[config.mk]
export PLATFORM = asap7
export DESIGN_NAME = rat_pc_unit
export DESIGN_NICKNAME = d
export VERILOG_FILES = /design/src/rtl/rat_pkg.sv /design/src/rtl/rat_ret_stack.sv /design/src/rtl/rat_pc_unit.sv
export SDC_FILE = /design/constraint.sdc
export NUM_CORES = 1
export LEC_CHECK = 0
export BUFFER_PORTS_ARGS = -buffer_cell BUFx4_ASAP7_75t_R
export CORE_UTILIZATION = 24
export CORNER = BC
export CTS_CLUSTER_SIZE = 24
export DETAILED_ROUTE_END_ITERATION = 7
export PLACE_DENSITY = 0.5
export SLEW_MARGIN = 10
export SYNTH_ARGS = -nofsm -noshare
export SYNTH_HDL_FRONTEND = slang
export SYNTH_SLANG_ARGS = --single-unit
[constraint.sdc]
# times in ps, capacitances in fF
create_clock -name CLK -period 340 [get_ports CLK]
set_clock_uncertainty 15 [all_clocks]
set_input_delay 68 -clock CLK [delete_from_list [all_inputs] [get_ports CLK]]
set_output_delay 68 -clock CLK [all_outputs]
set_load 2 [all_outputs]
[src/rtl/rat_pkg.sv]
// Shared definitions for the RAT core: address width, fixed vectors and
// the PC source mux select encoding used by the mux and the control unit.
package rat_pkg;

   localparam int          ADDR_W_DEF    = 10;
   localparam logic [9:0]  INTR_VEC      = 10'h3FF;
   localparam logic [9:0]  RESET_VEC_DEF = 10'h000;

   typedef enum logic [1:0] {
      SEL_IMMED = 2'b00,
      SEL_STACK = 2'b01,
      SEL_INTR  = 2'b10
   } pc_sel_t;

endpackage

[src/rtl/rat_ret_stack.sv]
// Hardware return-address LIFO for the RAT program counter stage.
// Holds return addresses for CALL/RET and interrupt entry, exposes the top
// entry to the PC source mux, and keeps sticky overflow/underflow flags.
module rat_ret_stack
   import rat_pkg::*;
#(
   parameter int ADDR_W = ADDR_W_DEF,
   parameter int DEPTH  = 8
) (
   input  logic              i_clk,
   input  logic              i_rst_n,
   input  logic              i_push,
   input  logic              i_pop,
   input  logic              i_clr,
   input  logic [ADDR_W-1:0] i_pushVal,
   output logic [ADDR_W-1:0] o_top,
   output logic              o_empty,
   output logic              o_full,
   output logic              o_ovf,
   output logic              o_unf
);

   localparam int IDX_W = $clog2(DEPTH);
   localparam int CNT_W = IDX_W + 1;

   logic [CNT_W-1:0]  r_count;
   logic [ADDR_W-1:0] r_entry [DEPTH];
   logic              r_ovf;
   logic              r_unf;

   logic              w_empty;
   logic              w_full;
   logic              w_replace;
   logic              w_doPush;
   logic              w_doPop;
   logic              w_setOvf;
   logic              w_setUnf;
   logic [IDX_W-1:0]  w_topIdx;
   logic [IDX_W-1:0]  w_wrIdx;

   // A push paired with a pop on a non-empty stack rewrites the top in place;
   // on an empty stack the pop is ignored and the push proceeds normally.
   always_comb begin
      w_empty   = (r_count == '0);
      w_full    = (r_count == CNT_W'(DEPTH));
      w_replace = i_push & i_pop & ~w_empty;
      w_doPush  = i_push & ~w_replace & ~w_full;
      w_doPop   = i_pop & ~i_push & ~w_empty;
      w_setOvf  = i_push & ~w_replace & w_full;
      w_setUnf  = i_pop & ~i_push & w_empty;
      w_topIdx  = IDX_W'(r_count - CNT_W'(1));
      w_wrIdx   = w_replace ? w_topIdx : r_count[IDX_W-1:0];
   end

   // Entry storage is never reset; occupancy alone decides what is valid.
   always_ff @(posedge i_clk) begin
      if (w_replace || w_doPush) begin
         r_entry[w_wrIdx] <= i_pushVal;
      end
   end

   // Occupancy count, saturating at 0 and DEPTH through the guards above.
   always_ff @(posedge i_clk or negedge i_rst_n) begin
      if (!i_rst_n) begin
         r_count <= '0;
      end else if (w_doPush) begin
         r_count <= r_count + CNT_W'(1);
      end else if (w_doPop) begin
         r_count <= r_count - CNT_W'(1);
      end
   end

   // Sticky error flags; a new error in the same cycle beats a clear.
   always_ff @(posedge i_clk or negedge i_rst_n) begin
      if (!i_rst_n) begin
         r_ovf <= 1'b0;
         r_unf <= 1'b0;
      end else begin
         if (w_setOvf) begin
            r_ovf <= 1'b1;
         end else if (i_clr) begin
            r_ovf <= 1'b0;
         end
         if (w_setUnf) begin
            r_unf <= 1'b1;
         end else if (i_clr) begin
            r_unf <= 1'b0;
         end
      end
   end

   // Top-of-stack is driven only from registered state so the mux sees no
   // combinational path back from its own output.
   always_comb begin
      o_top   = w_empty ? '0 : r_entry[w_topIdx];
      o_empty = w_empty;
      o_full  = w_full;
      o_ovf   = r_ovf;
      o_unf   = r_unf;
   end

endmodule

[src/rtl/rat_pc_unit.sv]
// Program-counter stage of the RAT core: registers the PC source mux output
// and owns the return-address stack whose top feeds the mux back.
module rat_pc_unit
   import rat_pkg::*;
#(
   parameter int                ADDR_W    = ADDR_W_DEF,
   parameter int                DEPTH     = 8,
   parameter logic [ADDR_W-1:0] RESET_VEC = ADDR_W'(RESET_VEC_DEF)
) (
   input  logic              CLK,
   input  logic              RST_N,
   input  logic [ADDR_W-1:0] D_IN,
   input  logic              PC_LD,
   input  logic              PC_INC,
   input  logic              PUSH,
   input  logic              PUSH_CUR,
   input  logic              POP,
   input  logic              ERR_CLR,
   output logic [ADDR_W-1:0] PC_COUNT,
   output logic [ADDR_W-1:0] FROM_STACK,
   output logic              STK_EMPTY,
   output logic              STK_FULL,
   output logic              STK_OVF,
   output logic              STK_UNF
);

   logic [ADDR_W-1:0] r_pc;
   logic [ADDR_W-1:0] w_pcPlus1;
   logic [ADDR_W-1:0] w_pushVal;

   // Interrupt entry saves the interrupted PC itself; CALL saves the next one.
   always_comb begin
      w_pcPlus1 = r_pc + ADDR_W'(1);
      w_pushVal = PUSH_CUR ? r_pc : w_pcPlus1;
   end

   // PC register: load beats increment, otherwise hold; increment wraps.
   always_ff @(posedge CLK or negedge RST_N) begin
      if (!RST_N) begin
         r_pc <= RESET_VEC;
      end else if (PC_LD) begin
         r_pc <= D_IN;
      end else if (PC_INC) begin
         r_pc <= w_pcPlus1;
      end
   end

   assign PC_COUNT = r_pc;

   rat_ret_stack #(
      .ADDR_W (ADDR_W),
      .DEPTH  (DEPTH)
   ) u_stack (
      .i_clk     (CLK),
      .i_rst_n   (RST_N),
      .i_push    (PUSH),
      .i_pop     (POP),
      .i_clr     (ERR_CLR),
      .i_pushVal (w_pushVal),
      .o_top     (FROM_STACK),
      .o_empty   (STK_EMPTY),
      .o_full    (STK_FULL),
      .o_ovf     (STK_OVF),
      .o_unf     (STK_UNF)
   );

endmodule

==> PnR_summary.wiki, run 1 <==
{| class="wikitable"
! Metric !! Value
|-
| Leakage power || 0.0495 uW
|-
| Detailed Routing Iterations Pass 1 || 4
|-
| Startpoint of the worst setup timing path || u_stack.r_count[2]$_DFFE_PN0P_
|-
| Slew HR || 75.3%
|-
| Cell area power density || 29000 nW/um^2
|-
| Net count of the finished layout || 634
|-
| Reg-to-reg critical path endpoint || u_stack.r_entry[7][7]$_DFFE_PP_
|-
| Total I/O pin count || 42
|-
| Minimum period implied by the final worst setup slack || 332 ps
|-
| First-pass GRT wire length || 2.78 mm
|-
| Biggest area contributors in the synthesized netlist || DFFHQNx1 31%, DFFASRHQNx1 8.0%, OA21x2 7.6%, AO21x1 6.0%, AND2x2 4.9%
|-
| Ys flop type || DFFHQNx1
|-
| Element type at the critical path start || register
|-
| Filler cell count || 1381
|-
| Warning count from the yosys run || 1
|-
| Setup TNS after final layout || 0 ps
|-
| Endpoint arrival time on the critical path || 249 ps
|-
| Setup slack on the worst flop-to-flop path || 71 ps
|-
| HPWL reported at the end of detailed placement || 1.37 mm
|-
| Number of synthesized register bits || 96
|-
| Placeable Area || 310 um^2
|-
| Final weighted congestion in routability-driven placement || 0.565
|-
| Actual transition at the worst max-transition pin || 79.1 ps
|-
| Maximum frequency from static timing analysis || 3010 MHz
|-
| H-tree lvl count || 3
|-
| Logic depth of the worst register-to-register path || 5
|-
| Number of antenna diodes || 0
|-
| Aggregate routed wire length || 1.85 mm
|-
| DRC viols || 0
|-
| Total congestion overflow || 0
|-
| Portion of the clock cycle consumed by the worst path in the final layout || 97.8%
|-
| Fraction of registers with async set/reset || 16.7%
|-
| CTS max path bufs || 2
|-
| Number of max-capacitance violations reported || 0
|-
| Leading cell types by count after synthesis || 80 x DFFHQNx1, 56 x OA21x2, 55 x INVx1
|-
| Post-DR vias/cell || 7.43
|-
| Total via count in the routed design || 5578
|-
| Maximum number of pins on one net before global-route repair || 26
|-
| Rows || 65
|-
| Required time of the critical path || 257 ps
|-
| Area growth from synthesis to final layout || 13.1%
|-
| Layout Cell Area excl Fill || 85.2 um^2
|-
| Number of port buffers || 41
|-
| First DRT Iteration DRCs || 207
|-
| Pins Over Slew Limit || 0
|-
| Hold Vio Cnt, Final || 0
|-
| Via count of the first global-routing pass || 4863
|-
| TritonCTS clock tree || built
|-
| Setup crit end || FROM_STACK[4]
|-
| Post-synthesis cell count || 570
|-
| Mean cell area of the mapped netlist || 0.132 um^2
|-
| Run status || finished clean
|-
| Cell with the most instances after synthesis || DFFHQNx1
|-
| Sequential element share of the synthesized area || 39.0%
|-
| Clock insertion delay at the later pin of the skew report || 50 ps
|-
| Die Span X || 19.7 um
|-
| Type of the worst min-delay path || primary input to async pin
|-
| CP Class || register to primary output
|-
| Leading area contributor after synthesis || DFFHQNx1
|-
| Clock root buffer || BUFx4
|-
| Die ar. || 389 um^2
|-
| Startpoint of the most critical register-to-register path || u_stack.r_count[2]$_DFFE_PN0P_
|-
| Antenna violation net count after detailed routing || 0
|-
| Worst ir drop on vdd || 0.00446 V
|-
| Total number of clock tree sinks || 96
|-
| Cell area after technology mapping || 75.4 um^2
|-
| Setup repair after global routing missed its margin || false
|-
| Final routed wire length divided by cell count || 2.46 um
|-
| Share of the synthesized area in the top cell type || 31.0%
|-
| Cell area after placement || 82.0 um^2
|-
| Combined global-route utilization of all metal layers || 5.76%
|-
| Starting density of the core || 24.3%
|-
| Critical-path maximum fanout || 10
|-
| Cell variety after synth || 32
|-
| Setup Viol. Count Final || 0
|-
| Number of CTS-inserted buffers || 9
|-
| Crit path capture type || primary output
|-
| Fraction of final layout cells sized beyond drive strength 1 || 37.2%
|-
| Floorplan die height || 19.7 um
|-
| Clock input transition at the sequential cells of the worst setup and hold paths || 22 ps
|}
## registers in the layout, indices dropped and copies added, names as in the netlist
name	count
u_stack.r_count	4
u_stack.r_entry	80
u_stack.o_ovf	1
PC_COUNT	10
u_stack.o_unf	1
## how the worst min path moves through the flow
stage                                               start  depth (start not counted)                              end
after global placement    u_stack.r_entry[5][1]$_DFFE_PP_                          1  u_stack.r_entry[5][1]$_DFFE_PP_
after CTS                                           RST_N                          1          PC_COUNT[6]$_DFFE_PN0P_
after detailed placement  u_stack.r_entry[3][1]$_DFFE_PP_                          1  u_stack.r_entry[3][1]$_DFFE_PP_
after floorplan           u_stack.r_entry[3][1]$_DFFE_PP_                          1  u_stack.r_entry[3][1]$_DFFE_PP_
final                                               RST_N                          1          PC_COUNT[6]$_DFFE_PN0P_
after global routing                                RST_N                          1          PC_COUNT[6]$_DFFE_PN0P_
## layout make-up
cell class                      count  area [um^2]  area share, %
Timing Repair Buffer               58         5.73           6.72
Clock inverter                      1       0.0729         0.0855
Multi-Input combinational cell    380         40.6           47.6
Inverter                           55         2.42           2.84
Tie cell                           16        0.700          0.821
Tap cell                          130         3.79           4.45
Sequential cell                    96         29.4           34.5
Clock buffer                       15         2.54           2.98
## per-stage QoR
step | instances | hold slack (ps) | total power [uW] | utilization [%] | setup slack (ps)
CTS | 751 | 2.71 | 2480 | 27.5 | 8.44
global route | 751 | 1.08 | 2550 | 27.5 | 0.823
floorplan | 585 | 19.3 | 1880 | - | 88.1
detailed placement | 729 | 20.5 | 2110 | 26.5 | 34.7
finish | 751 | 4.48 | 2470 | 27.5 | 7.55
global placement | 729 | 21.0 | 2110 | 26.5 | 39.7
## report_power, final
part | switching [uW] | total, uW | leakage [uW] | internal [uW]
Combinational | 551 | 1200 | 0.0336 | 652
Clock | 155 | 354 | 0.00232 | 200
Sequential | 154 | 916 | 0.0136 | 763
Total | 860 | 2470 | 0.0495 | 1610
## repair_timing
| action | in CTS | in global routing |
|---|---|---|
| endpoints found under the setup margin | 8 | 0 |
| hold endpoints to repair | 0 | 0 |
| hold buffers | 0 | 0 |
| gates resized for setup | 2 | 0 |
| setup buffers | 6 | 0 |
## cells by family after synthesis
family                 share of synthesized area [%]
AO/OA/AOI/OAI                                   31.0
other                                         0.0580
buffers and inverters                           7.16
AND/OR/NAND/NOR                                 19.2
flip-flops                                      39.0
XOR/XNOR                                        3.62
## cell usage in the layout (no fill, tap or decap), types with 18 or more instances in the layout
cell | Yosys | layout
DFFHQNx1 | 80 | 80
BUFx4 | 0 | 50
AND2x2 | 42 | 42
OR3x1 | 27 | 27
AO21x1 | 52 | 52
NAND2x1 | 38 | 37
INVx1 | 55 | 54
OA211x2 | 18 | 18
AND3x1 | 20 | 20
OA21x2 | 56 | 56
## critical path: stages (launching register included)
cell         delay (ps)
DFFASRHQNx1          68
AND3x1               47
AND2x2               23
OA222x2              26
AOI211x1             10
BUFx4                24
## metal layers
| layer | track usage [%] | routed length [um] | vias to the layer above |
|---|---|---|---|
| M1 | - | - | 2099 |
| M2 | 14.4 | 815 | 3130 |
| M3 | 10.4 | 817 | 328 |
| M4 | 2.51 | 195 | 21 |
| M5 | 0.905 | 21 | 0 |
| M6 | 0 | 0 | 0 |
| M7 | 0 | 0 | - |
Note: power is estimated with default switching activity, not from simulation.
==> inputs of run 2 (changes only) <==
--- a/config.mk
+++ b/config.mk
@@ -8,10 +8,11 @@
 export BUFFER_PORTS_ARGS = -buffer_cell BUFx4_ASAP7_75t_R
 export CORE_UTILIZATION = 24
 export CORNER = BC
+export CTS_BUF_LIST = BUFx8_ASAP7_75t_R
 export CTS_CLUSTER_SIZE = 24
 export DETAILED_ROUTE_END_ITERATION = 7
 export PLACE_DENSITY = 0.5
-export SLEW_MARGIN = 10
+export SLEW_MARGIN = 20
 export SYNTH_ARGS = -nofsm -noshare
 export SYNTH_HDL_FRONTEND = slang
 export SYNTH_SLANG_ARGS = --single-unit
==> run 2 against run 1 <==
Compared with the run above:
- clock power fell by 12%
- critical endpoint unchanged
- first-iteration DRC count fell by 12%
- sequential share of layout area rose by 0.17 points
- worst setup slack improved by 9.3 ps
- critical path depth did not move
- flip-flop and latch count did not move
- total power fell by 1.8%
- sequential power barely moved
- largest cell class unchanged
==> PnR_summary.wiki, run 2 (synthesis gave the netlist of run 1 again) <==
{| class="wikitable"
! Metric !! Value
|-
| Share of total power consumed by net switching || 35.4% (+0.69 points)
|-
| Fraction of final layout cells sized beyond drive strength 1 || 36.8% (-0.36 points)
|-
| Placeable Area || 310 um^2 (unchanged)
|-
| Layout Cell Area excl Fill || 84.8 um^2 (-0.50%)
|-
| H-tree lvl count || 3 (unchanged)
|-
| Cell area after placement || 82.0 um^2 (unchanged)
|-
| Clk network pwr share || 12.8% (-1.5 points)
|-
| Clock insertion delay at the later pin of the skew report || 42 ps (-7 ps)
|-
| Filler cell count || 1385 (+0.29%)
|-
| Number of max-capacitance violations reported || 0 (unchanged)
|-
| Area growth from synthesis to final layout || 12.5%
|-
| Net count of the finished layout || 632 (-0.32%)
|-
| Portion of the clock cycle consumed by the worst path in the final layout || 95.0% (-2.7 points)
|-
| Maximum number of pins on one net before global-route repair || 26 (unchanged)
|-
| Number of port buffers || 41 (unchanged)
|-
| Die ar. || 389 um^2 (unchanged)
|-
| Starting density of the core || 24.3% (unchanged)
|-
| Slowest CP cell || DFFASRHQNx1
|-
| Commonest non-fill, non-tap cell in the layout || DFFHQNx1
|-
| Largest reg by FF count || u_stack.r_entry
|-
| Setup TNS after final layout || 0 ps (unchanged)
|-
| CP peak stage delay || 66 ps (-2 ps)
|-
| Detailed Routing Iterations Pass 1 || 4 (unchanged)
|-
| Critical-path maximum fanout || 10 (unchanged)
|-
| Die Span X || 19.7 um (unchanged)
|-
| TritonCTS clock tree || built
|-
| Hold Vio Cnt, Final || 0 (unchanged)
|-
| First DRT Iteration DRCs || 183 (-12%)
|-
| Number of antenna diodes || 0 (unchanged)
|-
| Count of hold-fix buffers inserted at cts || 0 (unchanged)
|-
| Final worst setup slack || 16.9 ps (+9.34 ps)
|-
| Aggregate routed wire length || 1.84 mm (-0.54%)
|-
| Clock input transition at the sequential cells of the worst setup and hold paths || 15 ps (-8 ps)
|-
| Worst ir drop on vdd || 0.00469 V (+5.2%)
|-
| First-pass GRT wire length || 2.77 mm (-0.14%)
|-
| Net load switching power || 861 uW (+0.18%)
|-
| CP Class || register to primary output
|-
| Floorplan die height || 19.7 um (unchanged)
|-
| CTS max path bufs || 2 (unchanged)
|-
| Leakage power || 0.0490 uW (-0.93%)
|-
| Setup repair after global routing missed its margin || false
|-
| Total I/O pin count || 42 (unchanged)
|-
| Final routed wire length divided by cell count || 2.46 um (-0.28%)
|-
| Slew HR || 75.2% (about the same)
|-
| HPWL reported at the end of detailed placement || 1.37 mm (unchanged)
|-
| Internal power component || 1570 uW (-2.8%)
|-
| Rows || 65 (unchanged)
|-
| Crit path capture type || primary output
|-
| Antenna violation net count after detailed routing || 0 (unchanged)
|-
| Post-layout util || 27.4% (-0.14 points)
|-
| Max reg flops || 80 (unchanged)
|-
| Total via count in the routed design || 5555 (-0.41%)
|-
| Final weighted congestion in routability-driven placement || 0.565 (unchanged)
|-
| Actual transition at the worst max-transition pin || 79.3 ps (+0.179 ps)
|-
| Combinational share of power || 49.4% (+0.8 points)
|-
| CP Cell Sequence || AND3x1 -> AND2x2 -> OA222x2 -> AOI211x1 -> BUFx4
|-
| Total congestion overflow || 0 (unchanged)
|-
| Type of the worst min-delay path || primary input to async pin
|-
| DRC viols || 0 (unchanged)
|-
| Maximum frequency from static timing analysis || 3090 MHz (+2.9%)
|-
| Required time of the critical path || 257 ps (about the same)
|-
| Most frequent cells in the layout || 80 x DFFHQNx1, 56 x OA21x2, 55 x INVx1, 52 x AO21x1, 42 x AND2x2
|-
| Total number of clock tree sinks || 96 (unchanged)
|-
| Minimum period implied by the final worst setup slack || 323 ps (-9.34 ps)
|-
| Sequential power share || 37.8% (+0.8 points)
|-
| Endpoint arrival time on the critical path || 240 ps (-9 ps)
|-
| Run status || finished clean
|-
| Clock root buffer || BUFx8
|-
| Element type at the critical path start || register
|-
| Placement Setup Slack || 34.7 ps (unchanged)
|-
| Cell area power density || 28600 nW/um^2 (-1.3%)
|-
| Post-DR vias/cell || 7.42 (-0.15%)
|-
| Combined global-route utilization of all metal layers || 5.74% (-0.023 points)
|-
| Via count of the first global-routing pass || 4849 (-0.29%)
|-
| Setup Viol. Count Final || 0 (unchanged)
|-
| Number of CTS-inserted buffers || 9 (unchanged)
|-
| Pins Over Slew Limit || 0 (unchanged)
|}
-- run 2: changes by cell type in the layout (fill, tap and decap cells not counted), sizes merged --
cell  delta
INV      +4
BUF      -6
-- run 2: what timing repair did --
action                                  in CTS  in global routing
endpoints found under the setup margin       7                  6
setup buffers                                0                  4
gates resized for setup                      2                  0
endpoints found under the hold margin        0                  0
-- run 2: routing by layer --
metal	global-route usage [%]	vias to the layer above	wire length, um	share of wire [%]
M7	0	-	0	0
M2	14.4	3122	812	44
M3	10.3	314	812	44
M6	0	0	0	0
M1	-	2095	-	-
M5	0.842	0	21	1.1
M4	2.58	24	192	10
-- run 2: cell type report --
| type | instances | area [um^2] | share of cell area [%] |
|---|---|---|---|
| clock buffers | 11 | 1.92 | 2.27 |
| inverters | 55 | 2.42 | 2.85 |
| tie cells | 16 | 0.700 | 0.825 |
| repair buffers | 56 | 5.61 | 6.62 |
| flip-flops and latches | 96 | 29.4 | 34.7 |
| clock inverters | 5 | 0.379 | 0.447 |
| well taps | 130 | 3.79 | 4.47 |
| multi-input cells | 380 | 40.6 | 47.9 |
-- run 2: power groups by stage --
stage,sequential [uW],combinational [uW],clock (uW)
after floorplan,896,979,0
after global placement,946,1170,0
after detailed placement,941,1170,0
after CTS,929,1180,316
after global routing,930,1250,330
final,919,1200,312
-- run 2: path summary, 6_finish.rpt --
check	start	end	slack, ps	depth (start not counted)
max in group asynchronous	RST_N	u_stack.o_unf$_DFFE_PN0P_	283	1
worst max-delay path	u_stack.r_count[2]$_DFFE_PN0P_	FROM_STACK[4]	17	5
worst min register to register	u_stack.r_entry[3][1]$_DFFE_PP_	u_stack.r_entry[3][1]$_DFFE_PP_	20	1
worst min-delay path	RST_N	PC_COUNT[6]$_DFFE_PN0P_	13	1
worst max register to register	u_stack.r_count[2]$_DFFE_PN0P_	u_stack.r_entry[7][7]$_DFFE_PP_	74	5
min in group CLK	u_stack.r_entry[3][1]$_DFFE_PP_	u_stack.r_entry[3][1]$_DFFE_PP_	20	1
-- run 2: worst max-delay path: cells and delay by family (launching register included) --
kind / cells / cell delay, ps
flops: 1 / 66
simple gates: 2 / 71
compound gates: 2 / 35
buf+inv: 1 / 23
-- run 2: per-stage QoR --
step / total power (uW) / cells / hold slack, ps
floorplan: 1880 / 585 / 19.3
CTS: 2420 / 745 / 12.2
finish: 2430 / 749 / 13.1
global placement: 2110 / 729 / 21.0
detailed placement: 2110 / 729 / 20.5
global route: 2510 / 749 / 11.3
